[config.mk]
export PLATFORM = ihp-sg13g2
export DESIGN_NAME = sprint_timer_ctrl
export DESIGN_NICKNAME = d
export VERILOG_FILES = /design/src/rtl/sprint_timer_pkg.sv /design/src/rtl/bcd_digit_cnt.sv /design/src/rtl/sprint_timer_ctrl.sv
export SDC_FILE = /design/constraint.sdc
export NUM_CORES = 1
export LEC_CHECK = 0
export ABC_AREA = 0
export BUFFER_PORTS_ARGS = -buffer_cell sg13g2_buf_4
export CORE_UTILIZATION = 45
export CTS_CLUSTER_DIAMETER = 200
export DETAILED_ROUTE_END_ITERATION = 16
export GPL_ROUTABILITY_DRIVEN = 0
export GPL_TIMING_DRIVEN = 0
export HOLD_SLACK_MARGIN = 0.03
export PLACE_DENSITY = 0.77
export SETUP_SLACK_MARGIN = 0.15
export SLEW_MARGIN = 25
export SYNTH_ARGS = -nofsm -noshare
export SYNTH_HDL_FRONTEND = slang
export SYNTH_SLANG_ARGS = --single-unit
export TNS_END_PERCENT = 50
[constraint.sdc]
create_clock -name I_clk -period 1.3 [get_ports I_clk]
set_input_delay 0.26 -clock I_clk [delete_from_list [all_inputs] [get_ports I_clk]]
set_output_delay 0.26 -clock I_clk [all_outputs]
set_load 0.01 [all_outputs]
[src/rtl/sprint_timer_pkg.sv]
// Shared types and constants for the sprint timer slice.
// State enum, BCD digit geometry and the saturation value.
package sprint_timer_pkg;

  typedef enum logic [1:0] {
    IDLE,
    RUN,
    STOP,
    FULL
  } state_t;

  localparam int C_DIG_W   = 4;
  localparam int C_NUM_DIG = 4;

  localparam logic [15:0] C_MAX_BCD = 16'h9999;

endpackage

[src/rtl/bcd_digit_cnt.sv]
// One BCD digit of the elapsed-time counter (0..9 with carry out).
// Ports: clk, rst (sync, high), clr, inc in; digit, carry out.
module bcd_digit_cnt
  import sprint_timer_pkg::*;
(
  input  logic               clk,
  input  logic               rst,
  input  logic               clr,
  input  logic               inc,
  output logic [C_DIG_W-1:0] digit,
  output logic               carry
);

  logic at_nine;

  assign at_nine = (digit == C_DIG_W'(9));
  assign carry   = inc & at_nine;

  always_ff @(posedge clk) begin
    if (rst || clr) begin
      digit <= '0;
    end else if (inc) begin
      digit <= at_nine ? '0 : digit + 1'b1;
    end
  end

endmodule

[src/rtl/sprint_timer_ctrl.sv]
// Sprint timer control: key edges, 4-state FSM, 100 Hz prescaler,
// SS.cc BCD count. Ports: I_clk, I_rst (sync, high), I_start_key,
// I_clr_key, [I_lap_key], O_digits, O_running, O_ovf.
// Optional lap display enabled by macro SPRINT_LAP_EN.
module sprint_timer_ctrl
  import sprint_timer_pkg::*;
#(
  parameter int C_TICK_DIV = 1000000,
  parameter int C_CNT_W    = 20
) (
  input  logic        I_clk,
  input  logic        I_rst,
  input  logic        I_start_key,
  input  logic        I_clr_key,
`ifdef SPRINT_LAP_EN
  input  logic        I_lap_key,
`endif
  output logic [15:0] O_digits,
  output logic        O_running,
  output logic        O_ovf
);

  state_t state;

  logic start_d;
  logic clr_d;
  logic hist_vld;
  logic start_rise;
  logic clr_rise;

  logic [C_CNT_W-1:0] presc;
  logic               tick;

  logic [15:0] live;
  logic        at_max;
  logic        cnt_inc;
  logic        cnt_clr;

  logic [C_DIG_W-1:0] dig [C_NUM_DIG];
  logic [C_NUM_DIG:0] inc_c;
  logic               unused_carry;

  // History is cleared by reset; edges are only accepted once
  // history holds a real post-reset sample, so a key held through
  // reset release does not count as a press.
  always_ff @(posedge I_clk) begin
    if (I_rst) begin
      start_d  <= 1'b0;
      clr_d    <= 1'b0;
      hist_vld <= 1'b0;
    end else begin
      start_d  <= I_start_key;
      clr_d    <= I_clr_key;
      hist_vld <= 1'b1;
    end
  end

  assign start_rise = I_start_key & ~start_d & hist_vld;
  assign clr_rise   = I_clr_key & ~clr_d & hist_vld;

  // Held at zero outside RUN, so every RUN entry starts fresh.
  assign tick = (state == RUN) &&
                (presc == C_CNT_W'(C_TICK_DIV - 1));

  always_ff @(posedge I_clk) begin
    if (I_rst || (state != RUN) || tick) begin
      presc <= '0;
    end else begin
      presc <= presc + 1'b1;
    end
  end

  assign live   = {dig[3], dig[2], dig[1], dig[0]};
  assign at_max = (live == C_MAX_BCD);

  // Stop wins over a coincident tick; 99.99 saturates.
  assign cnt_inc = tick & ~start_rise & ~at_max;
  assign cnt_clr = clr_rise &
                   ((state == STOP) || (state == FULL));

  assign inc_c[0] = cnt_inc;

  for (genvar i = 0; i < C_NUM_DIG; i++) begin : g_dig
    bcd_digit_cnt u_dig (
      .clk   (I_clk),
      .rst   (I_rst),
      .clr   (cnt_clr),
      .inc   (inc_c[i]),
      .digit (dig[i]),
      .carry (inc_c[i+1])
    );
  end

  assign unused_carry = inc_c[C_NUM_DIG];

  always_ff @(posedge I_clk) begin
    if (I_rst) begin
      state     <= IDLE;
      O_running <= 1'b0;
      O_ovf     <= 1'b0;
    end else begin
      unique case (state)
        IDLE: begin
          if (start_rise) begin
            state     <= RUN;
            O_running <= 1'b1;
          end
        end
        RUN: begin
          if (start_rise) begin
            state     <= STOP;
            O_running <= 1'b0;
          end else if (tick && at_max) begin
            state     <= FULL;
            O_running <= 1'b0;
            O_ovf     <= 1'b1;
          end
        end
        STOP: begin
          if (clr_rise) begin
            state <= IDLE;
          end else if (start_rise) begin
            state     <= RUN;
            O_running <= 1'b1;
          end
        end
        FULL: begin
          if (clr_rise) begin
            state <= IDLE;
            O_ovf <= 1'b0;
          end
        end
        default: begin
          state     <= IDLE;
          O_running <= 1'b0;
          O_ovf     <= 1'b0;
        end
      endcase
    end
  end

`ifdef SPRINT_LAP_EN
  logic        lap_d;
  logic        lap_rise;
  logic        lap;
  logic [15:0] snap;

  always_ff @(posedge I_clk) begin
    if (I_rst) begin
      lap_d <= 1'b0;
    end else begin
      lap_d <= I_lap_key;
    end
  end

  assign lap_rise = I_lap_key & ~lap_d & hist_vld;

  always_ff @(posedge I_clk) begin
    if (I_rst) begin
      lap  <= 1'b0;
      snap <= '0;
    end else if (state != RUN) begin
      lap <= 1'b0;
    end else if (start_rise || (tick && at_max)) begin
      lap <= 1'b0;
    end else if (lap_rise) begin
      if (!lap) begin
        snap <= live;
        lap  <= 1'b1;
      end else begin
        lap <= 1'b0;
      end
    end
  end

  assign O_digits = lap ? snap : live;
`else
  assign O_digits = live;
`endif

endmodule
[ihp-sg13g2_excerpts/config.mk]
# From ihp-sg13g2/config.mk (excerpt)
# A value set with ?= is a default, which the design's own settings replace.
export DONT_USE_CELLS += \
sg13g2_lgcp_1 \
sg13g2_sighold \
sg13g2_slgcp_1 \
sg13g2_dfrbp_2
export IO_PLACER_V ?= Metal2
export IO_PLACER_H ?= Metal3
export CORE_MARGIN ?= 17.5
export PLACE_DENSITY ?= 0.65
export MIN_ROUTING_LAYER    ?= Metal2
export MAX_ROUTING_LAYER    ?= Metal5
[ihp-sg13g2_excerpts/tech.lef]
# From ihp-sg13g2/lef/sg13g2_tech.lef (excerpt)
LAYER Metal2
  TYPE ROUTING ;
  DIRECTION VERTICAL ;
  PITCH 0.48 ;
  WIDTH 0.20 ;
END Metal2
LAYER Metal3
  TYPE ROUTING ;
  DIRECTION HORIZONTAL ;
  PITCH 0.42 ;
  WIDTH 0.20 ;
END Metal3
LAYER Metal4
  TYPE ROUTING ;
  DIRECTION VERTICAL ;
  PITCH 0.48 ;
  WIDTH 0.20 ;
END Metal4
LAYER Metal5
  TYPE ROUTING ;
  DIRECTION HORIZONTAL ;
  PITCH 0.42 ;
  WIDTH 0.20 ;
END Metal5
# From ihp-sg13g2/lef/sg13g2_stdcell.lef (excerpt)
SITE CoreSite
  CLASS CORE ;
  SIZE 0.48 BY 3.78 ;
END CoreSite
[ihp-sg13g2_excerpts/setRC.tcl]
# From ihp-sg13g2/setRC.tcl (excerpt)
# kohm/um and pF/um, for estimates until the routed wires are extracted.
set_layer_rc -layer Metal2 -resistance 2.53519E-03 -capacitance 1.69121E-04
set_layer_rc -layer Metal3 -resistance 1.54329E-03 -capacitance 1.82832E-04
set_layer_rc -layer Metal4 -resistance 6.31424E-04 -capacitance 1.66454E-04
set_layer_rc -layer Metal5 -resistance 6.84051E-04 -capacitance 8.57431E-05
set_wire_rc -signal -resistance 2.07259E-03 -capacitance 1.73072E-04
set_wire_rc -clock -resistance 2.48603E-03 -capacitance 1.44812E-04
[ihp-sg13g2_excerpts/cells.lib]
/* Excerpt of the cell library that the flow read, with its values unchanged. It holds, for a
   selection of cell families, the type with the most total area after synthesis of run 1. It also
   covers part of the worst setup path after synthesis of run 1. Delay tables are given for some
   arcs of that path, cut to the rows and columns near its slews and loads. Other cells, attributes
   and tables are omitted. */
/* ihp-sg13g2/lib/sg13g2_stdcell_typ_1p20V_25C.lib */
library (sg13g2_stdcell_typ_1p20V_25C) {
  delay_model : table_lookup;
  capacitive_load_unit (1,pf);
  leakage_power_unit : "1pW";
  time_unit : "1ns";
  voltage_unit : "1V";
  nom_temperature : 25;
  nom_voltage : 1.2;
  operating_conditions (sg13g2_stdcell_typ_1p20V_25C) {
    process : 1;
    temperature : 25;
    voltage : 1.2;
  }
  lu_table_template (TIMING_DELAY_7x7ds1) {
    variable_1 : input_net_transition;
    variable_2 : total_output_net_capacitance;
  }
  cell (sg13g2_a21oi_1) {
    area : 9.072;
    cell_leakage_power : 114.477;
    pin (Y) {
      direction : "output";
      function : "!((A1*A2)+B1)";
      timing () {
        related_pin : "A2";
        timing_sense : negative_unate;
        timing_type : combinational;
        cell_rise (TIMING_DELAY_7x7ds1) {
          index_1 ("0.0186, 0.0966");
          index_2 ("0.001, 0.0234, 0.039");
          values ( \
            "0.0549455, 0.186451, 0.276798", \
            "0.0831245, 0.219637, 0.310125" \
          );
        }
      }
    }
    pin (A1) {
      direction : "input";
      capacitance : 0.00301392;
    }
    pin (A2) {
      direction : "input";
      capacitance : 0.00304949;
    }
    pin (B1) {
      direction : "input";
      capacitance : 0.00287829;
    }
  }
  cell (sg13g2_and2_1) {
    area : 9.072;
    cell_leakage_power : 137.61;
    pin (X) {
      direction : "output";
      function : "(A*B)";
    }
    pin (A) {
      direction : "input";
      capacitance : 0.00254256;
    }
    pin (B) {
      direction : "input";
      capacitance : 0.00253612;
    }
  }
  cell (sg13g2_buf_4) {
    area : 14.5152;
    pin (X) {
      direction : "output";
      function : "A";
      timing () {
        related_pin : "A";
        timing_sense : positive_unate;
        timing_type : combinational;
        cell_fall (TIMING_DELAY_7x7ds1) {
          index_1 ("0.0186, 0.0966");
          index_2 ("0.001, 0.0936");
          values ( \
            "0.0624446, 0.126646", \
            "0.0998451, 0.165055" \
          );
        }
      }
    }
    pin (A) {
      direction : "input";
      capacitance : 0.00370215;
    }
  }
  cell (sg13g2_dfrbpq_1) {
    area : 48.9888;
    cell_leakage_power : 510.516;
    pin (Q) {
      direction : "output";
      function : "IQ";
      timing () {
        related_pin : "CLK";
        timing_sense : non_unate;
        timing_type : rising_edge;
        cell_fall (TIMING_DELAY_7x7ds1) {
          index_1 ("0.0186, 0.0966");
          index_2 ("0.001, 0.0234, 0.039");
          values ( \
            "0.154285, 0.209118, 0.243731", \
            "0.191894, 0.246853, 0.281603" \
          );
        }
      }
    }
    pin (CLK) {
      direction : "input";
      capacitance : 0.00276968;
    }
    pin (D) {
      direction : "input";
      capacitance : 0.00141962;
    }
    pin (RESET_B) {
      direction : "input";
      capacitance : 0.00508666;
    }
    ff (IQ,IQN) {
      clear : "RESET_B'";
      clocked_on : "CLK";
      next_state : "D";
    }
  }
  cell (sg13g2_nand2b_2) {
    area : 14.5152;
    pin (Y) {
      direction : "output";
      function : "!(!A_N*B)";
      timing () {
        related_pin : "A_N";
        timing_sense : positive_unate;
        timing_type : combinational;
        cell_fall (TIMING_DELAY_7x7ds1) {
          index_1 ("0.0186, 0.0966");
          index_2 ("0.001, 0.0468");
          values ( \
            "0.0842136, 0.188233", \
            "0.122387, 0.226631" \
          );
        }
      }
    }
    pin (A_N) {
      direction : "input";
      capacitance : 0.00219968;
    }
    pin (B) {
      direction : "input";
      capacitance : 0.00561566;
    }
  }
  cell (sg13g2_nor2_1) {
    area : 7.2576;
    cell_leakage_power : 82.9235;
    pin (Y) {
      direction : "output";
      function : "!(A+B)";
    }
    pin (A) {
      direction : "input";
      capacitance : 0.00304068;
    }
    pin (B) {
      direction : "input";
      capacitance : 0.00291906;
    }
  }
  cell (sg13g2_or4_1) {
    area : 14.5152;
    pin (X) {
      direction : "output";
      function : "(A+B+C+D)";
      timing () {
        related_pin : "C";
        timing_sense : positive_unate;
        timing_type : combinational;
        cell_fall (TIMING_DELAY_7x7ds1) {
          index_1 ("0.0186, 0.0966, 0.174");
          index_2 ("0.001, 0.0234, 0.039");
          values ( \
            "0.166238, 0.252877, 0.294672", \
            "0.191865, 0.279143, 0.320768", \
            "0.213231, 0.301363, 0.343039" \
          );
        }
      }
    }
    pin (A) {
      direction : "input";
      capacitance : 0.00258785;
    }
    pin (B) {
      direction : "input";
      capacitance : 0.00249715;
    }
    pin (C) {
      direction : "input";
      capacitance : 0.00246439;
    }
    pin (D) {
      direction : "input";
      capacitance : 0.00238229;
    }
  }
  cell (sg13g2_or4_2) {
    area : 16.3296;
    pin (X) {
      direction : "output";
      function : "(A+B+C+D)";
      timing () {
        related_pin : "A";
        timing_sense : positive_unate;
        timing_type : combinational;
        cell_fall (TIMING_DELAY_7x7ds1) {
          index_1 ("0.0186, 0.0966, 0.174");
          index_2 ("0.001, 0.0468");
          values ( \
            "0.231704, 0.337034", \
            "0.257882, 0.363022", \
            "0.277402, 0.382876" \
          );
        }
      }
    }
    pin (A) {
      direction : "input";
      capacitance : 0.00256792;
    }
    pin (B) {
      direction : "input";
      capacitance : 0.00249513;
    }
    pin (C) {
      direction : "input";
      capacitance : 0.0024635;
    }
    pin (D) {
      direction : "input";
      capacitance : 0.00237806;
    }
  }
  cell (sg13g2_xnor2_1) {
    area : 14.5152;
    cell_leakage_power : 194.767;
    pin (Y) {
      direction : "output";
      function : "!(A^B)";
    }
    pin (A) {
      direction : "input";
      capacitance : 0.00562179;
    }
    pin (B) {
      direction : "input";
      capacitance : 0.00508831;
    }
  }
}
# ---- Word-level counts from Yosys, hierarchy flattened
# Index checks and enable logic that the tools add are counted.
# Widths: inputs -> output; s select.
dict set report classes {
  addsub 5
  n_eq_ne 15
  n_mux 20
  bitwise 14
  reduce_logical 12
}
# op count
set op_table {}
lappend op_table {{$add 20x1->20 const B} 1}
lappend op_table {{$eq 20x20->1 const B} 1}
lappend op_table {{$add 4x1->4 const B} 4}
lappend op_table {{$eq 16x16->1 const B} 1}
lappend op_table {{$eq 4x4->1 const B} 4}
lappend op_table {{$mux 4} 4}
lappend op_table {{$and 1x1->1} 10}
lappend op_table {{$mux 2} 5}
lappend op_table {{$mux 1} 8}
lappend op_table {{$pmux 2 s4} 1}
lappend op_table {{$ne 2x2->1 const B} 3}
lappend op_table {{$eq 2x2->1 const B} 2}
lappend op_table {{$logic_or 1x1->1} 4}
lappend op_table {{$ne 2x1->1 const B} 2}
lappend op_table {{$not 1->1} 4}
lappend op_table {{$reduce_and 4->1} 1}
lappend op_table {{$ne 3x2->1 const B} 1}
lappend op_table {{$pmux 1 s3} 1}
lappend op_table {{$reduce_and 3->1} 1}
lappend op_table {{$reduce_bool 3->1} 1}
lappend op_table {{$eq 2x1->1 const B} 1}
lappend op_table {{$logic_and 1x1->1} 2}
lappend op_table {{$logic_not 2->1} 1}
lappend op_table {{$pmux 1 s2} 1}
lappend op_table {{2 further kinds} 2}
dict set report totals {
  reg_bits 43
  in_bits 4
  output_inout_bits 18
  word_cells 77
}

# ---- Depth between registers and ports, before layout
# Gate-level depths: netlist of run 1.
dict set report logic_depth {
  ltp_word 9
  depth_mapped 7
  ltp_nobuf 5
}

# ---- Cells and area by module
# Synthesis of run 1 repeated with hierarchy kept, for this count alone.
dict set report hier_totals {
  cells_unflattened 251
  hier_area_um2 4318.1
}
# mod instances cells_per_inst area_per_inst_um2 seq_area_each_um2
set modules_own_cells {}
lappend modules_own_cells {sprint_timer_ctrl 1 159 2772.4 1322.7}
lappend modules_own_cells {bcd_digit_cnt 4 23 386.4 196.0}

# ---- Least setup slack after synthesis of run 1
# Ideal clock, no wire load.
dict set report synth_timing {
  kind {flip-flop to flip-flop}
  startpoint {reg state[1]}
  endpoint {reg g_dig[3].u_dig.digit[1]}
  setup_time_ns 0.126
  arrival_ns 1.132
  required_time_ns 1.174
  slack_ns 0.042
  path_stages_with_launch 7
  path_buffers 1
  period_less_slack_ns 1.258
  path_cell_list {dfrbpq_1 > nand2b_2 > or4_1 > or4_2 > buf_4 > or4_1 > a21oi_1}
}
dict set report synth_between {
  elab_chain_len 7
  word_cells_on_any_way 12
  cone_classes {eq/ne: 3; bitwise: 6; reduce/logical: 3}
}
# element line
set synth_lines {}
lappend synth_lines {{start, declared} sprint_timer_ctrl.sv:23} ;# state_t state;
lappend synth_lines {{start signal, assigned} sprint_timer_ctrl.sv:98} ;# state <= IDLE;
lappend synth_lines {{start signal, assigned} sprint_timer_ctrl.sv:105} ;# state <= RUN;
lappend synth_lines {{start signal, assigned} sprint_timer_ctrl.sv:111} ;# state <= STOP;
lappend synth_lines {{$eq 2x1->1} sprint_timer_ctrl.sv:62} ;# assign tick = (state == RUN) &&
lappend synth_lines {{$logic_and 1x1->1} sprint_timer_ctrl.sv:62}
lappend synth_lines {{$and 1x1->1 (2 in a row)} sprint_timer_ctrl.sv:77} ;# assign cnt_inc = tick & ~start_rise & ~at_max;
lappend synth_lines {{$and 1x1->1 (3 in a row)} bcd_digit_cnt.sv:17} ;# assign carry = inc & at_nine;
lappend synth_lines {{end signal, assigned} bcd_digit_cnt.sv:23} ;# digit <= at_nine ? '0 : digit + 1'b1;
lappend synth_lines {{end, declared} bcd_digit_cnt.sv:10} ;# output logic [C_DIG_W-1:0] digit,
# Parallel ways exist; a longest one is shown, timed or not.
# A chain may end at the register's enable or synchronous reset.

# ---- Final worst setup path of run 1
dict set report layout_timing {
  startpoint {reg presc[6]}
  endpoint {reg g_dig[2].u_dig.digit[2]}
}
dict set report layout_between {
  elab_chain_len 6
}
# element line
set layout_lines {}
lappend layout_lines {{start, declared} sprint_timer_ctrl.sv:31} ;# logic [C_CNT_W-1:0] presc;
lappend layout_lines {{start signal, assigned} sprint_timer_ctrl.sv:69} ;# presc <= presc + 1'b1;
lappend layout_lines {{$eq 20x20->1} sprint_timer_ctrl.sv:63} ;# (presc == C_CNT_W'(C_TICK_DIV - 1));
lappend layout_lines {{$logic_and 1x1->1} sprint_timer_ctrl.sv:62}
lappend layout_lines {{$and 1x1->1 (2 in a row)} sprint_timer_ctrl.sv:77}
lappend layout_lines {{$and 1x1->1 (2 in a row)} bcd_digit_cnt.sv:17}
lappend layout_lines {{end signal, assigned} bcd_digit_cnt.sv:23}
lappend layout_lines {{end, declared} bcd_digit_cnt.sv:10}
# No other way between the ends.

# ---- The excerpt's cells in the synthesized netlist of run 1
# cell count area_um2
set synth_cell_usage {}
lappend synth_cell_usage {dfrbpq_1 43 2106.5}
lappend synth_cell_usage {nor2_1 36 261.3}
lappend synth_cell_usage {xnor2_1 15 217.7}
lappend synth_cell_usage {a21oi_1 15 136.1}
lappend synth_cell_usage {and2_1 15 136.1}
lappend synth_cell_usage {or4_2 2 32.7}
lappend synth_cell_usage {or4_1 2 29.0}
lappend synth_cell_usage {buf_4 1 14.5}
lappend synth_cell_usage {nand2b_2 1 14.5}
lappend synth_cell_usage {{other types (22)} 129 1310.0}
lappend synth_cell_usage {{all cells} 259 4258.4}

# ---- Slew, load and delay along the worst setup path after synthesis of run 1
# Ideal clock, no wire load.
dict set report synth_launch {
  kind {flip-flop to flip-flop}
  launch_clk_at_ns 0.0000
}
# cell pins edges in_slew_ns fanout load_cap_pF cell_delay_ns t_out_ns
set synth_path_arcs {}
lappend synth_path_arcs {dfrbpq_1 {CLK to Q} {rise to fall} 0.0000 3 0.0072 0.1606 0.1606}
lappend synth_path_arcs {nand2b_2 {A_N to Y} {fall to fall} 0.0324 4 0.0111 0.1140 0.2746}
lappend synth_path_arcs {or4_1 {C to X} {fall to fall} 0.0521 5 0.0194 0.2484 0.5231}
lappend synth_path_arcs {or4_2 {A to X} {fall to fall} 0.0942 1 0.0036 0.2629 0.7860}
lappend synth_path_arcs {buf_4 {A to X} {fall to fall} 0.0530 10 0.0304 0.0994 0.8854}
lappend synth_path_arcs {or4_1 {C to X} {fall to fall} 0.0387 1 0.0030 0.1806 1.0660}
lappend synth_path_arcs {a21oi_1 {A2 to Y} {fall to rise} 0.0422 1 0.0014 0.0659 1.1319}
dict set report synth_capture {
  arrival_ns 1.1319
  required_time_ns 1.1738
  slack_ns 0.0419
}

==> results.md, run 1 <==
- The flow ran to the end, but the final reports show violations.
- The final reports fail on negative setup slack.
- The total buffers and inverters traversed by the critical path is 2.
- sg13g2_dfrbpq_1 takes more of the synthesized area than any other cell.
- The count of final setup violators is 16.
- The total of max-cap violations is 0.
- The worst-case register-to-register setup slack is -70 ps.
- The longest clock path from root to sink contains 2 buffers.
- The number of max-fanout violations in the final report is 0.
- The category of the worst setup path capture point is a register.
- The transition time at the pin with the least slew margin is 339 ps.
- The total overflow left after global routing is 0.
- The CTS tree is built.
- The post-route Metal2 wirelength is 4640 um.
- During placement, the flow inserted port buffers numbering 21.
- The endpoint of the most critical setup path is g_dig[2].u_dig.digit[2].
- The net count of the finished layout is ~380.
- The HPWL after detailed placement is 5320 um.
- The average wire per cell in the routed design is 21.6 um.
- The synthesized flop and latch total is 43.
- The clock-pin transition on the worst setup and hold timing paths is 50 ps.
- The tree built by TritonCTS fans out to 43 sinks.
- The number of hold-slack violations in the final timing report is 0.
- The height of the chip is 132 um.
- In this run the worst hold path is classified as in -> reg.
- The die outline area is 17500 um2.
- The highest-delay cell along the critical path is sg13g2_or4_2.
- Traced cell by cell, the critical path runs through nor4_2, buf_1, nand4_1, buf_1, or4_2, nor3_2, mux2_1.
- Wire segments on Metal4 add up to around 560 um in the final route.
- Ranked by instance count, the synthesized netlist is headed by sg13g2_dfrbpq_1 (43), sg13g2_nor2_1 (36).
- The initial antenna violation count is 0.
- Synthesis instantiated 31 different standard cells from the library.
- Summing over every cut layer, the via total after detailed routing is approximately 2200.
- The floorplan has 25 rows.
- The number of standard cells after synthesis is 259.
- The final count of pins violating max slew is 0.
- The total power density per cell area is 421 nW/um2.
- For this run, the total global-route usage over all layers was measured as 0.0675.
- Summed over all layers, the routed wires come to 8300 um.
- The critical path runs through a total of 7 cells.
- The worst setup path is launched from a register.
- Final hold analysis gives a worst-case slack of 173 ps.
- Setup repair after global routing could not meet its margin everywhere.
- The region available for standard cell placement spans about 9200 um2.
- The number of tapcells is 0.
- The post-route DRC violation count is 0.
- The hold buffer count at cts is 0.
- The number of global-route vias before repair was 2127.
- The root buffer cell is sg13g2_buf_4.
- Of the synthesized area, sequential elements account for 0.495.
- The top layer reached by signal wires is Metal5.
- The capturing point of the worst reg2reg path is g_dig[2].u_dig.digit[2].
- The cell type with the highest occurrence count on the critical path is sg13g2_buf_1.
- The overall power consumption is around 2.5 mW.
- The first global-routing pass estimated approximately 13000 um of wire.
- Before antenna repair, the detailed router went through 4 iterations.
- The pin count of the biggest net entering global routing is 9.
- The logic depth of the worst register-to-register path is 7.
- Compared with the post-synthesis result, the final layout area differs by 39.5%.
- The die is 132 um wide.
- The multi-input combinational cell area is 2210 um2.
- The initial detailed-routing violation count is 181.
- The critical path launch point is presc[6].
- For this design the static power due to leakage is 240 nW.
- The source-to-sink clock delay at the later pin of the worst-skew pair is 230 ps.
- The largest single stage delay on the critical path is 240 ps.
- The effective utilization at floorplan is 0.465.
- The antenna violation net count after detailed routing is 0.
- The largest fanout of any net on the critical path is 5.
- Registers take ~2100 um2.
- The worst-case IR drop observed on VDD is ~0.0036 V.
- The fraction of final layout cells with drive strength greater than 1 is 0.305.
- The worst path in the final design needs a cycle of around 1400 ps, including I/O delays and setup.
- sg13g2_dfrbpq_1 is the most common cell in the netlist.
- The worst setup slack after layout is -70.1 ps.
- The relative max-transition margin is 0.865.
- The synthesis warning total is 1.
- The number of antenna diodes is 0.
- The clock tree synthesis step divided the H-tree into 3 levels.
- The worst setup path category is reg -> reg.
- The launch instance of the worst register-to-register path is presc[6].
- Using the TritonRoute via totals, the vias-per-cell ratio works out to between 5 and 6.
- The layout has 446 filler cells.
- The final worst-path cycle share is 1.05.
- Across the routed clock network, the largest skew measured is 8.52 ps.
- The TritonCTS buffer count is 9.
- The post-synthesis average cell area is 16.4 um2.
- The dominant synthesized flop cell is sg13g2_dfrbpq_1.
- The post-synthesis cell area is about 4300 um2.
- The area share of the largest cell type after synthesis is 0.495.
- The length of routed Metal3 wiring is 3080 um.
- The kind of cell with the highest combined delay along the critical path is simple AND/OR/NAND/NOR gates.
- At the worst endpoint, the required time is approximately 1400 ps.
- The highest clock rate is around 730 MHz.
- Ranked by total cell area, the synthesized netlist is headed by sg13g2_dfrbpq_1 (49%), sg13g2_nor2_1 (6.1%), sg13g2_xnor2_1 (5.1%).
- The post-placement setup slack is -210 ps.
- 22 I/O pins were placed.
- For the worst setup path, the data arrival time is between 1000 and 1500 ps.
power by group:
| part | internal, mW | total [mW] | switching, mW |
|---|---|---|---|
| logic | 0.0430 | 0.0972 | 0.0541 |
| registers | 1.80 | 1.80 | 0.00374 |
| clock network | 0.284 | 0.604 | 0.320 |
per-layer routing:
metal,track usage,up-vias
Metal5,0,-
Metal4,0.00108,3
Metal3,0.0889,95
Metal2,0.194,977
Metal1,-,1144
worst min path at each step:
| stage | end | slack, ps | from | cells after the start |
|---|---|---|---|---|
| 4_1_cts | clr_d | 160 | I_rst | 2 |
| 6_report | clr_d | 170 | I_rst | 2 |
| 3_5_place_dp | presc[0] | 270 | presc[0] | 1 |
| 2_1_floorplan | presc[0] | 260 | presc[0] | 1 |
| 3_3_place_gp | presc[0] | 270 | presc[0] | 1 |
| 5_1_grt | clr_d | 150 | I_rst | 2 |
registers in the layout, summed over array words and instances, names as in the netlist:
register           cells
hist_vld               1
state                  2
start_d                1
clr_d                  1
presc                 20
O_ovf                  1
O_running              1
g_dig.u_dig.digit     16
timing repair:
action,in CTS,in global routing
resized for setup,71,13
cloned,0,0
pin swaps,53,24
endpoints found under the setup margin,37,38
setup buffers,31,7
layout make-up:
class,instances,area share
flip-flops and latches,43,0.360
repair buffers,67,0.153
plain buffers,8,0.0241
clock inverters,5,0.00458
inverters,10,0.00916
tie cells,43,0.0525
clock buffers,11,0.0244
multi-input cells,197,0.373
per-stage QoR:
| step | std cells | TNS [ps] | instance area, um2 | utilization |
|---|---|---|---|---|
| final | 384 | -620 | 5940 | 0.649 |
| after global routing | 384 | -2270 | 5940 | 0.649 |
| after CTS | 377 | -179 | 5810 | 0.634 |
| after detailed placement | 330 | -3920 | 5000 | 0.545 |
| after global placement | 322 | -1090 | 4940 | 0.539 |
| after floorplan | 301 | 0 | 4630 | - |
worst reg2reg max path, stage delays in order, from the launching register on:
cell	delay, ps
sg13g2_dfrbpq_2	200
sg13g2_nor4_2	180
sg13g2_buf_1	120
sg13g2_nand4_1	150
sg13g2_buf_1	110
sg13g2_or4_2	240
sg13g2_nor3_2	90
sg13g2_mux2_1	170
layout by cell type (no fill, tap or decap), types with 6 or more instances in the layout:
master           instances
sg13g2_dfrbpq_2         17
sg13g2_nand3_1          15
sg13g2_buf_2            10
sg13g2_and2_1           15
sg13g2_tiehi            43
sg13g2_xnor2_1          15
sg13g2_nor4_2            7
sg13g2_buf_8            10
sg13g2_buf_4            33
sg13g2_nor2_1           21
sg13g2_inv_1            15
sg13g2_o21ai_1          12
sg13g2_buf_1            29
sg13g2_dfrbpq_1         26
sg13g2_nand4_1          12
sg13g2_nor2b_1           6
sg13g2_nor2_2           15
sg13g2_nand2_1           8
sg13g2_and4_1            6
sg13g2_a21oi_1          10
kinds of logic after synthesis:
family | count (synthesis) | synth area share
buffers and inverters | 18 | 0.0285
flip-flops | 43 | 0.495
AND/OR/NAND/NOR | 144 | 0.327
XOR/XNOR | 19 | 0.0648
multiplexers | 4 | 0.0170
other | 1 | 0.00170
AO/OA/AOI/OAI | 30 | 0.0660
No activity file was read; power rests on OpenSTA's default activity.
==> run 2: changes to the inputs <==
--- a/config.mk
+++ b/config.mk
@@ -7,13 +7,13 @@
 export LEC_CHECK = 0
 export ABC_AREA = 0
 export BUFFER_PORTS_ARGS = -buffer_cell sg13g2_buf_4
-export CORE_UTILIZATION = 45
+export CORE_UTILIZATION = 30
 export CTS_CLUSTER_DIAMETER = 200
 export DETAILED_ROUTE_END_ITERATION = 16
 export GPL_ROUTABILITY_DRIVEN = 0
 export GPL_TIMING_DRIVEN = 0
 export HOLD_SLACK_MARGIN = 0.03
-export PLACE_DENSITY = 0.77
+export PLACE_DENSITY = 0.56
 export SETUP_SLACK_MARGIN = 0.15
 export SLEW_MARGIN = 25
 export SYNTH_ARGS = -nofsm -noshare
==> constraint.sdc (replaced) <==
create_clock -name I_clk -period 1.5 [get_ports I_clk]
set_input_delay 0.3 -clock I_clk [delete_from_list [all_inputs] [get_ports I_clk]]
set_output_delay 0.3 -clock I_clk [all_outputs]
set_load 0.01 [all_outputs]
==> run 2 against run 1 <==
Compared with the run above: the flow now finishes without violations; critical path depth grew 1; cell count shrank 4.9%; first-iteration DRC count shrank 41%; worst setup slack improved by 190 ps; flip-flop and latch count stayed put; critical endpoint is now g_dig[0].u_dig.digit[2]; global-route usage down 2.3 points.
==> results.md, run 2 (same netlist as run 1, synthesis figures left out) <==
- The number of sinks driven by the clock tree came to 43 (unchanged).
- The worst setup path is launched from a register.
- The effective utilization at floorplan is 0.307 (-0.158).
- The static leakage is 551 nW (+130%).
- The net count of the finished layout is 366 (-4.4%).
- The number of max-fanout violations in the final report is 0 (unchanged).
- The HPWL after detailed placement was 5320 um (-0.12%).
- The count of final setup violators is 0 (-16).
- The largest registers in the layout are presc: 20 flops, g_dig.u_dig.digit: 16 flops, state: 2 flops.
- The clock-pin transition on the worst setup and hold timing paths is 40 ps (about the same).
- The endpoint of the worst hold-timing path is clr_d.
- The synthesis-to-finish area growth is 25.9%.
- The depth of the worst hold-timing path was 2 (unchanged).
- The transition time at the pin with the least slew margin is 342 ps (+3.11 ps).
- The run finished with clean final reports.
- The number of levels the H-tree was split into is 3 (unchanged).
- The initial antenna violation count is 0 (unchanged).
- The routed wire length came to 7440 um (-10%).
- The chip width is 154 um (+17%).
- The number of tapcells came to 0 (unchanged).
- Setup repair after global routing could not meet its margin everywhere.
- The post-route DRC violation count is 0 (unchanged).
- The post-route non-filler standard cell count is 365 (-4.9%).
- The initial detailed-routing violation count is 107 (-41%).
- The cell row count was 31 (+24%).
- The total of max-cap violations is 0 (unchanged).
- The pin count of the biggest net entering global routing is 9 (unchanged).
- The final worst-path cycle share is 0.917 (-0.136).
- The global-route wire length before repair is 12100 um (-8.1%).
- The highest ir drop seen on vdd is 0.00513 V (+43%).
- The number of flip-flops in the largest register is 20 (unchanged).
- The root buffer cell is sg13g2_buf_4.
- The height of the chip is 154 um (+17%).
- The detailed-routing iteration count for the pre-antenna-repair pass came to 4 (unchanged).
- The total placed cells including tap cells came to 330 (unchanged).
- The post-route minimum period came to 1380 ps (+6.05 ps).
- The via count is 2022 (-8.9%).
- The antenna violation net count after detailed routing is 0 (unchanged).
- The number of port buffers came to 21 (unchanged).
- The worst clock skew on the final layout is 4.41 ps (-4.11 ps).
- The worst min-delay path category is in -> reg.
- The logic depth of the worst register-to-register path is 8 (+1).
- The total power density per cell area is 396 nW/um2 (-5.9%).
- The library cell used most frequently in the layout, excluding fill and tap cells, is sg13g2_tiehi.
- The number of top-level pins came to 22 (unchanged).
- The library cells used most frequently in the layout, excluding fill and tap cells, are sg13g2_tiehi (43), sg13g2_nor2_1 (35), sg13g2_buf_4 (33).
- The die outline area came to 23800 um2 (+36%).
- The register bank with the most flops is presc.
- The number of global-route vias before repair is 2037 (-4.2%).
- The capturing point of the worst reg2reg path is g_dig[0].u_dig.digit[2].
- The average wire per cell in the routed design is 20.4 um (-5.6%).
- The required time reported for the critical path endpoint is 1620 ps (+210 ps).
- The fraction of final layout cells with drive strength greater than 1 is 0.181 (-0.124).
- The arrival time at the worst endpoint is 1490 ps (about the same).
- The critical hold path startpoint is I_rst.
- The worst setup path is of the reg -> reg kind.
- The multi-input combinational cell area is 2050 um2 (-7.2%).
- The TritonCTS buffer count was 9 (unchanged).
- The global-route usage over all layers came to 0.0443 (-0.0232).
- The sum of overflow across all layers after global routing came to 0 (unchanged).
- The launch instance of the worst register-to-register path is presc[12].
- STA classifies the critical path endpoint as a register.
- The largest fanout of any net on the critical path is 4 (-1).
- The number of antenna diodes is 0 (unchanged).
- The fill cell total of the finished layout is 896 (+100%).
- The core area was 13900 um2 (+52%).
- The relative max-transition margin is 0.863 (-0.00124).
- The maximum root-to-sink buffer count is 2 (unchanged).
- The setup total negative slack is 0 ps (+620 ps).
- The sequential cell area in the final layout is 2130 um2 (-0.51%).
- The highest clock rate is 727 MHz (-0.44%).
- The final count of pins violating max slew is 0 (unchanged).
- The source-to-sink clock delay at the later pin of the worst-skew pair is 230 ps (about the same).
- The number of hold-slack violations in the final timing report is 0 (unchanged).
- The worst-case register-to-register setup slack is 120 ps (+190 ps).
- TritonCTS built the clock tree.
- The mean number of vias per cell is 5.54 (-4.1%).
## run 2: cell types whose count changed in the layout (fill, tap and decap cells not counted), moves of 4 or more
cell,change
sg13g2_nor2_1,+14
sg13g2_nor2_2,-14
sg13g2_buf_8,-7
sg13g2_dfrbpq_1,+6
sg13g2_dfrbpq_2,-6
sg13g2_buf_1,-5
sg13g2_nor3_1,+5
sg13g2_nor3_2,-5
sg13g2_a21oi_1,+4
sg13g2_a21oi_2,-4
sg13g2_buf_16,-4
## run 2: per-stage QoR
stage / utilization / setup WS (ps) / hold WS, ps / instance area [um2] / power, mW
detailed placement: 0.355 / -84.7 / 288 / 4930 / 1.63
global placement: 0.350 / -20.6 / 289 / 4870 / 1.63
global route: 0.386 / 45.2 / 197 / 5360 / 2.21
finish: 0.386 / 124 / 214 / 5360 / 2.13
CTS: 0.375 / 119 / 204 / 5210 / 2.15
floorplan: - / 235 / 281 / 4560 / 1.61
## run 2: where the power goes
part           total [mW]  internal [mW]  switching, mW
combinational      0.0622         0.0218         0.0404
clock               0.503          0.231          0.272
sequential           1.56           1.56        0.00297
## run 2: repair_timing
action	CTS	global route
gates resized for setup	19	13
hold buffers	0	0
endpoints found under the setup margin	26	26
pin swaps	7	6
setup buffers	8	13
## run 2: cell type report
cell class,count,share of cell area
flip-flops and latches,43,0.397
multi-input cells,197,0.383
repair buffers,50,0.107
tie cells,43,0.0582
clock buffers,9,0.0244
plain buffers,8,0.0156
inverters,10,0.0102
clock inverters,5,0.00508
## run 2: worst max path at each step
stage,start,endpoint,slack [ps],depth (start not counted)
after floorplan,I_start_key,g_dig[2].u_dig.digit[0],230,6
after global placement,I_start_key,g_dig[2].u_dig.digit[0],-20,7
after detailed placement,I_clr_key,g_dig[3].u_dig.digit[0],-80,8
after CTS,g_dig[0].u_dig.digit[1],g_dig[2].u_dig.digit[2],120,5
after global routing,state[1],g_dig[0].u_dig.digit[2],50,8
final,presc[12],g_dig[0].u_dig.digit[2],120,8
## run 2: worst max-delay path: stages (launching register included)
cell and delay (ps):
sg13g2_dfrbpq_1 200, sg13g2_nand2b_1 90, sg13g2_or4_1 230, sg13g2_buf_2 110, sg13g2_buf_1 70, sg13g2_nor4_2 140, sg13g2_buf_2 140, sg13g2_nand4_1 130
sg13g2_mux2_1 160
## run 2: routing by layer
layer   track usage  up-vias  wire (um)
Metal1            -     1109          -
Metal2        0.113      886       4190
Metal3       0.0687       27       3130
Metal4     0.000773        0        124
Metal5            0        -          0
==> run 3: changes to the inputs <==
--- a/config.mk
+++ b/config.mk
@@ -5,9 +5,9 @@
 export SDC_FILE = /design/constraint.sdc
 export NUM_CORES = 1
 export LEC_CHECK = 0
-export ABC_AREA = 0
 export BUFFER_PORTS_ARGS = -buffer_cell sg13g2_buf_4
 export CORE_UTILIZATION = 30
+export CTS_BUF_LIST = sg13g2_buf_16
 export CTS_CLUSTER_DIAMETER = 200
 export DETAILED_ROUTE_END_ITERATION = 16
 export GPL_ROUTABILITY_DRIVEN = 0
==> run 3 against run 2 <==
Compared with the run above: fmax fell by 3.3%; clock skew fell by 2.9 ps; die area did not move; flip-flop and latch count did not move; sequential share of layout area fell by 2.7 points; cell count rose by 1.4%; worst setup slack got worse by 47 ps; critical path depth did not move; via count rose by 0.74%; non-clock buffer count rose by 5; clock power rose to 2.5 times the previous value; critical path type unchanged.
==> results.md, run 3 (same netlist as run 1, synthesis figures left out) <==
- The run finished with clean final reports.
- The sum of overflow across all layers after global routing is 0 (unchanged).
- Setup repair after global routing could not meet its margin everywhere.
- The global-route wire length before repair is 12200 um (+0.54%).
- The post-route non-filler standard cell count is 370 (+1.4%).
- The Metal3 demand-to-capacity share in global routing is 0.0687 (unchanged).
- The number of antenna diodes came to 0 (unchanged).
- The source-to-sink clock delay at the later pin of the worst-skew pair is 160 ps (-70 ps).
- The total of max-cap violations is 0 (unchanged).
- The number of max-fanout violations in the final report came to 0 (unchanged).
- The TritonCTS buffer count was 9 (unchanged).
- The final worst-path cycle share is 0.949 (+0.0311).
- The fraction of final layout cells with drive strength greater than 1 came to 0.178 (-0.00244).
- The global routing Metal2 resource utilization came to 0.113 (+0.000193).
- The relative max-transition margin is 0.867 (+0.00335).
- The final count of pins violating max slew is 0 (unchanged).
- The commonest non-fill, non-tap cell in the layout is sg13g2_tiehi.
- The total power density per cell area is 503 nW/um2 (+27%).
- The endpoint of the most critical setup path is g_dig[2].u_dig.digit[0].
- The highest clock rate came to 703 MHz (-3.3%).
- In this run the worst setup path begins at presc[1].
- The number of sinks driven by the clock tree is 43 (unchanged).
- The global routing stage identified its most utilized layer as Metal2.
- The maximum root-to-sink buffer count is 2 (unchanged).
- The synthesis-to-finish area growth is 34.8%.
- The logic depth of the worst register-to-register path is 8 (unchanged).
- The worst-case register-to-register setup slack is 80 ps (-50 ps).
- The largest fanout of any net on the critical path is 8 (+4).
- The initial detailed-routing violation count is 93 (-13%).
- The transition time at the pin with the least slew margin is 334 ps (-8.41 ps).
- The via count is 2037 (+0.74%).
- The core area is 13900 um2 (unchanged).
- The finished layout cell area came to 5740 um2 (+7.1%).
- The root buffer cell is sg13g2_buf_16.
- The highest ir drop seen on vdd was 0.00435 V (-15%).
- The average wire per cell in the routed design was 20.5 um (+0.46%).
- The number of port buffers is 21 (unchanged).
- The category of the worst setup path capture point is a register.
- The total placed cells including tap cells was 330 (unchanged).
- The largest registers in the layout are presc: 20 flops, g_dig.u_dig.digit: 16 flops, state: 2 flops.
- The global-route usage over all layers was 0.0443 (about the same).
- The CTS tree is built.
- The chip width was 154 um (unchanged).
- The mean number of vias per cell is 5.51 (-0.62%).
- The number of global-route vias before repair is 2046 (+0.44%).
- The number of levels the H-tree was split into was 3 (unchanged).
- The initial antenna violation count is 0 (unchanged).
- The cell row count was 31 (unchanged).
- The routed wire length is 7580 um (+1.8%).
- In this run the critical register-to-register path is launched from presc[1].
- Ranked by flip-flop count, first place goes to presc.
- The count of final setup violators was 0 (unchanged).
- The worst setup path is launched from a register.
- The capturing point of the worst reg2reg path is g_dig[2].u_dig.digit[0].
- The worst clock skew on the final layout is 1.53 ps (-2.88 ps).
- The number of top-level pins is 22 (unchanged).
- The static leakage is 541 nW (-1.7%).
- The arrival time at the worst endpoint came to 1460 ps (-30 ps).
- The worst setup path category is reg -> reg.
- The setup total negative slack is 0 ps (unchanged).
- The number of tapcells came to 0 (unchanged).
- The pin count of the biggest net entering global routing was 9 (unchanged).
- The worst hold margin came to 288 ps (+73.4 ps).
- The height of the chip came to 154 um (unchanged).
- The detailed-routing iteration count for the pre-antenna-repair pass is 4 (unchanged).
- The fill cell total of the finished layout is 857 (-4.4%).
- The post-route DRC violation count is 0 (unchanged).
- The overall power consumption was 2.89 mW (+36%).
- The Metal4 demand-to-capacity share in global routing came to 0.000386 (-0.000386).
- The net count of the finished layout is 371 (+1.4%).
- The number of flip-flops in the largest register is 20 (unchanged).
- The clock-pin transition on the worst setup and hold timing paths came to 20 ps (-20 ps).
- The number of hold-slack violations in the final timing report is 0 (unchanged).
- The antenna violation net count after detailed routing is 0 (unchanged).
- The worst min-delay path category is in -> reg.
- The effective utilization at floorplan came to 0.307 (unchanged).
- Leaving out fill and tap cells, the most frequent cells in the layout are sg13g2_tiehi (43), sg13g2_dfrbpq_1 (36), sg13g2_nor2_1 (35).
- The total placed instance area is 4930 um2 (unchanged).
- The required time reported for the critical path endpoint is 1540 ps (-80 ps).
- The post-route minimum period is 1420 ps (+46.7 ps).
- The HPWL after detailed placement was 5320 um (unchanged).
- The die outline area is 23800 um2 (unchanged).
-- run 3: cell count changes in the layout (fill, tap and decap cells not counted), sizes merged --
cell / change
buf: +5
-- run 3: layer usage --
| metal | vias up | routed length, um |
|---|---|---|
| Metal2 | 880 | 4340 |
| Metal4 | 0 | 146 |
| Metal3 | 41 | 3100 |
| Metal5 | - | 0 |
| Metal1 | 1116 | - |
-- run 3: where the power goes --
part	internal, mW	switching (mW)
combinational	0.0228	0.0398
sequential	1.57	0.00313
clock	0.881	0.376
-- run 3: worst min-delay path by stage --
stage	endpoint	depth (start not counted)	slack, ps	from
2_1_floorplan	presc[0]	1	280	presc[0]
3_3_place_gp	O_ovf	2	290	O_ovf
3_5_place_dp	g_dig[1].u_dig.digit[1]	2	290	g_dig[1].u_dig.digit[1]
4_1_cts	clr_d	2	280	I_rst
5_1_grt	start_d	2	280	I_rst
6_report	clr_d	2	290	I_rst
-- run 3: cell type report --
cell class	count	area, um2	area share
clock inverters	5	27.2	0.00474
flip-flops and latches	43	2120	0.369
inverters	10	54.4	0.00948
tie cells	43	312	0.0544
clock buffers	9	408	0.0711
repair buffers	55	644	0.112
multi-input cells	197	2080	0.363
plain buffers	8	94.3	0.0164
-- run 3: repair_timing --
item,in CTS,in global routing
hold buffers,0,0
cloned,0,0
resized for setup,15,22
pin swaps,5,13
setup endpoints to repair,25,27
setup buffers,9,17
-- run 3: per-stage QoR --
step                      setup slack (ps)   util
final                                 77.2  0.413
after global routing                  6.09  0.413
after CTS                              127  0.395
after detailed placement             -84.7  0.355
after global placement               -20.6  0.350
after floorplan                        235      -
-- run 3: worst max-delay path: stages, from the launching register on --
cell and delay, ps:
sg13g2_dfrbpq_2 190, sg13g2_and4_1 190, sg13g2_buf_8 90, sg13g2_nand4_1 140
sg13g2_buf_1 110, sg13g2_nor4_2 160, sg13g2_buf_4 160, sg13g2_nand3_1 100
sg13g2_mux2_1 160
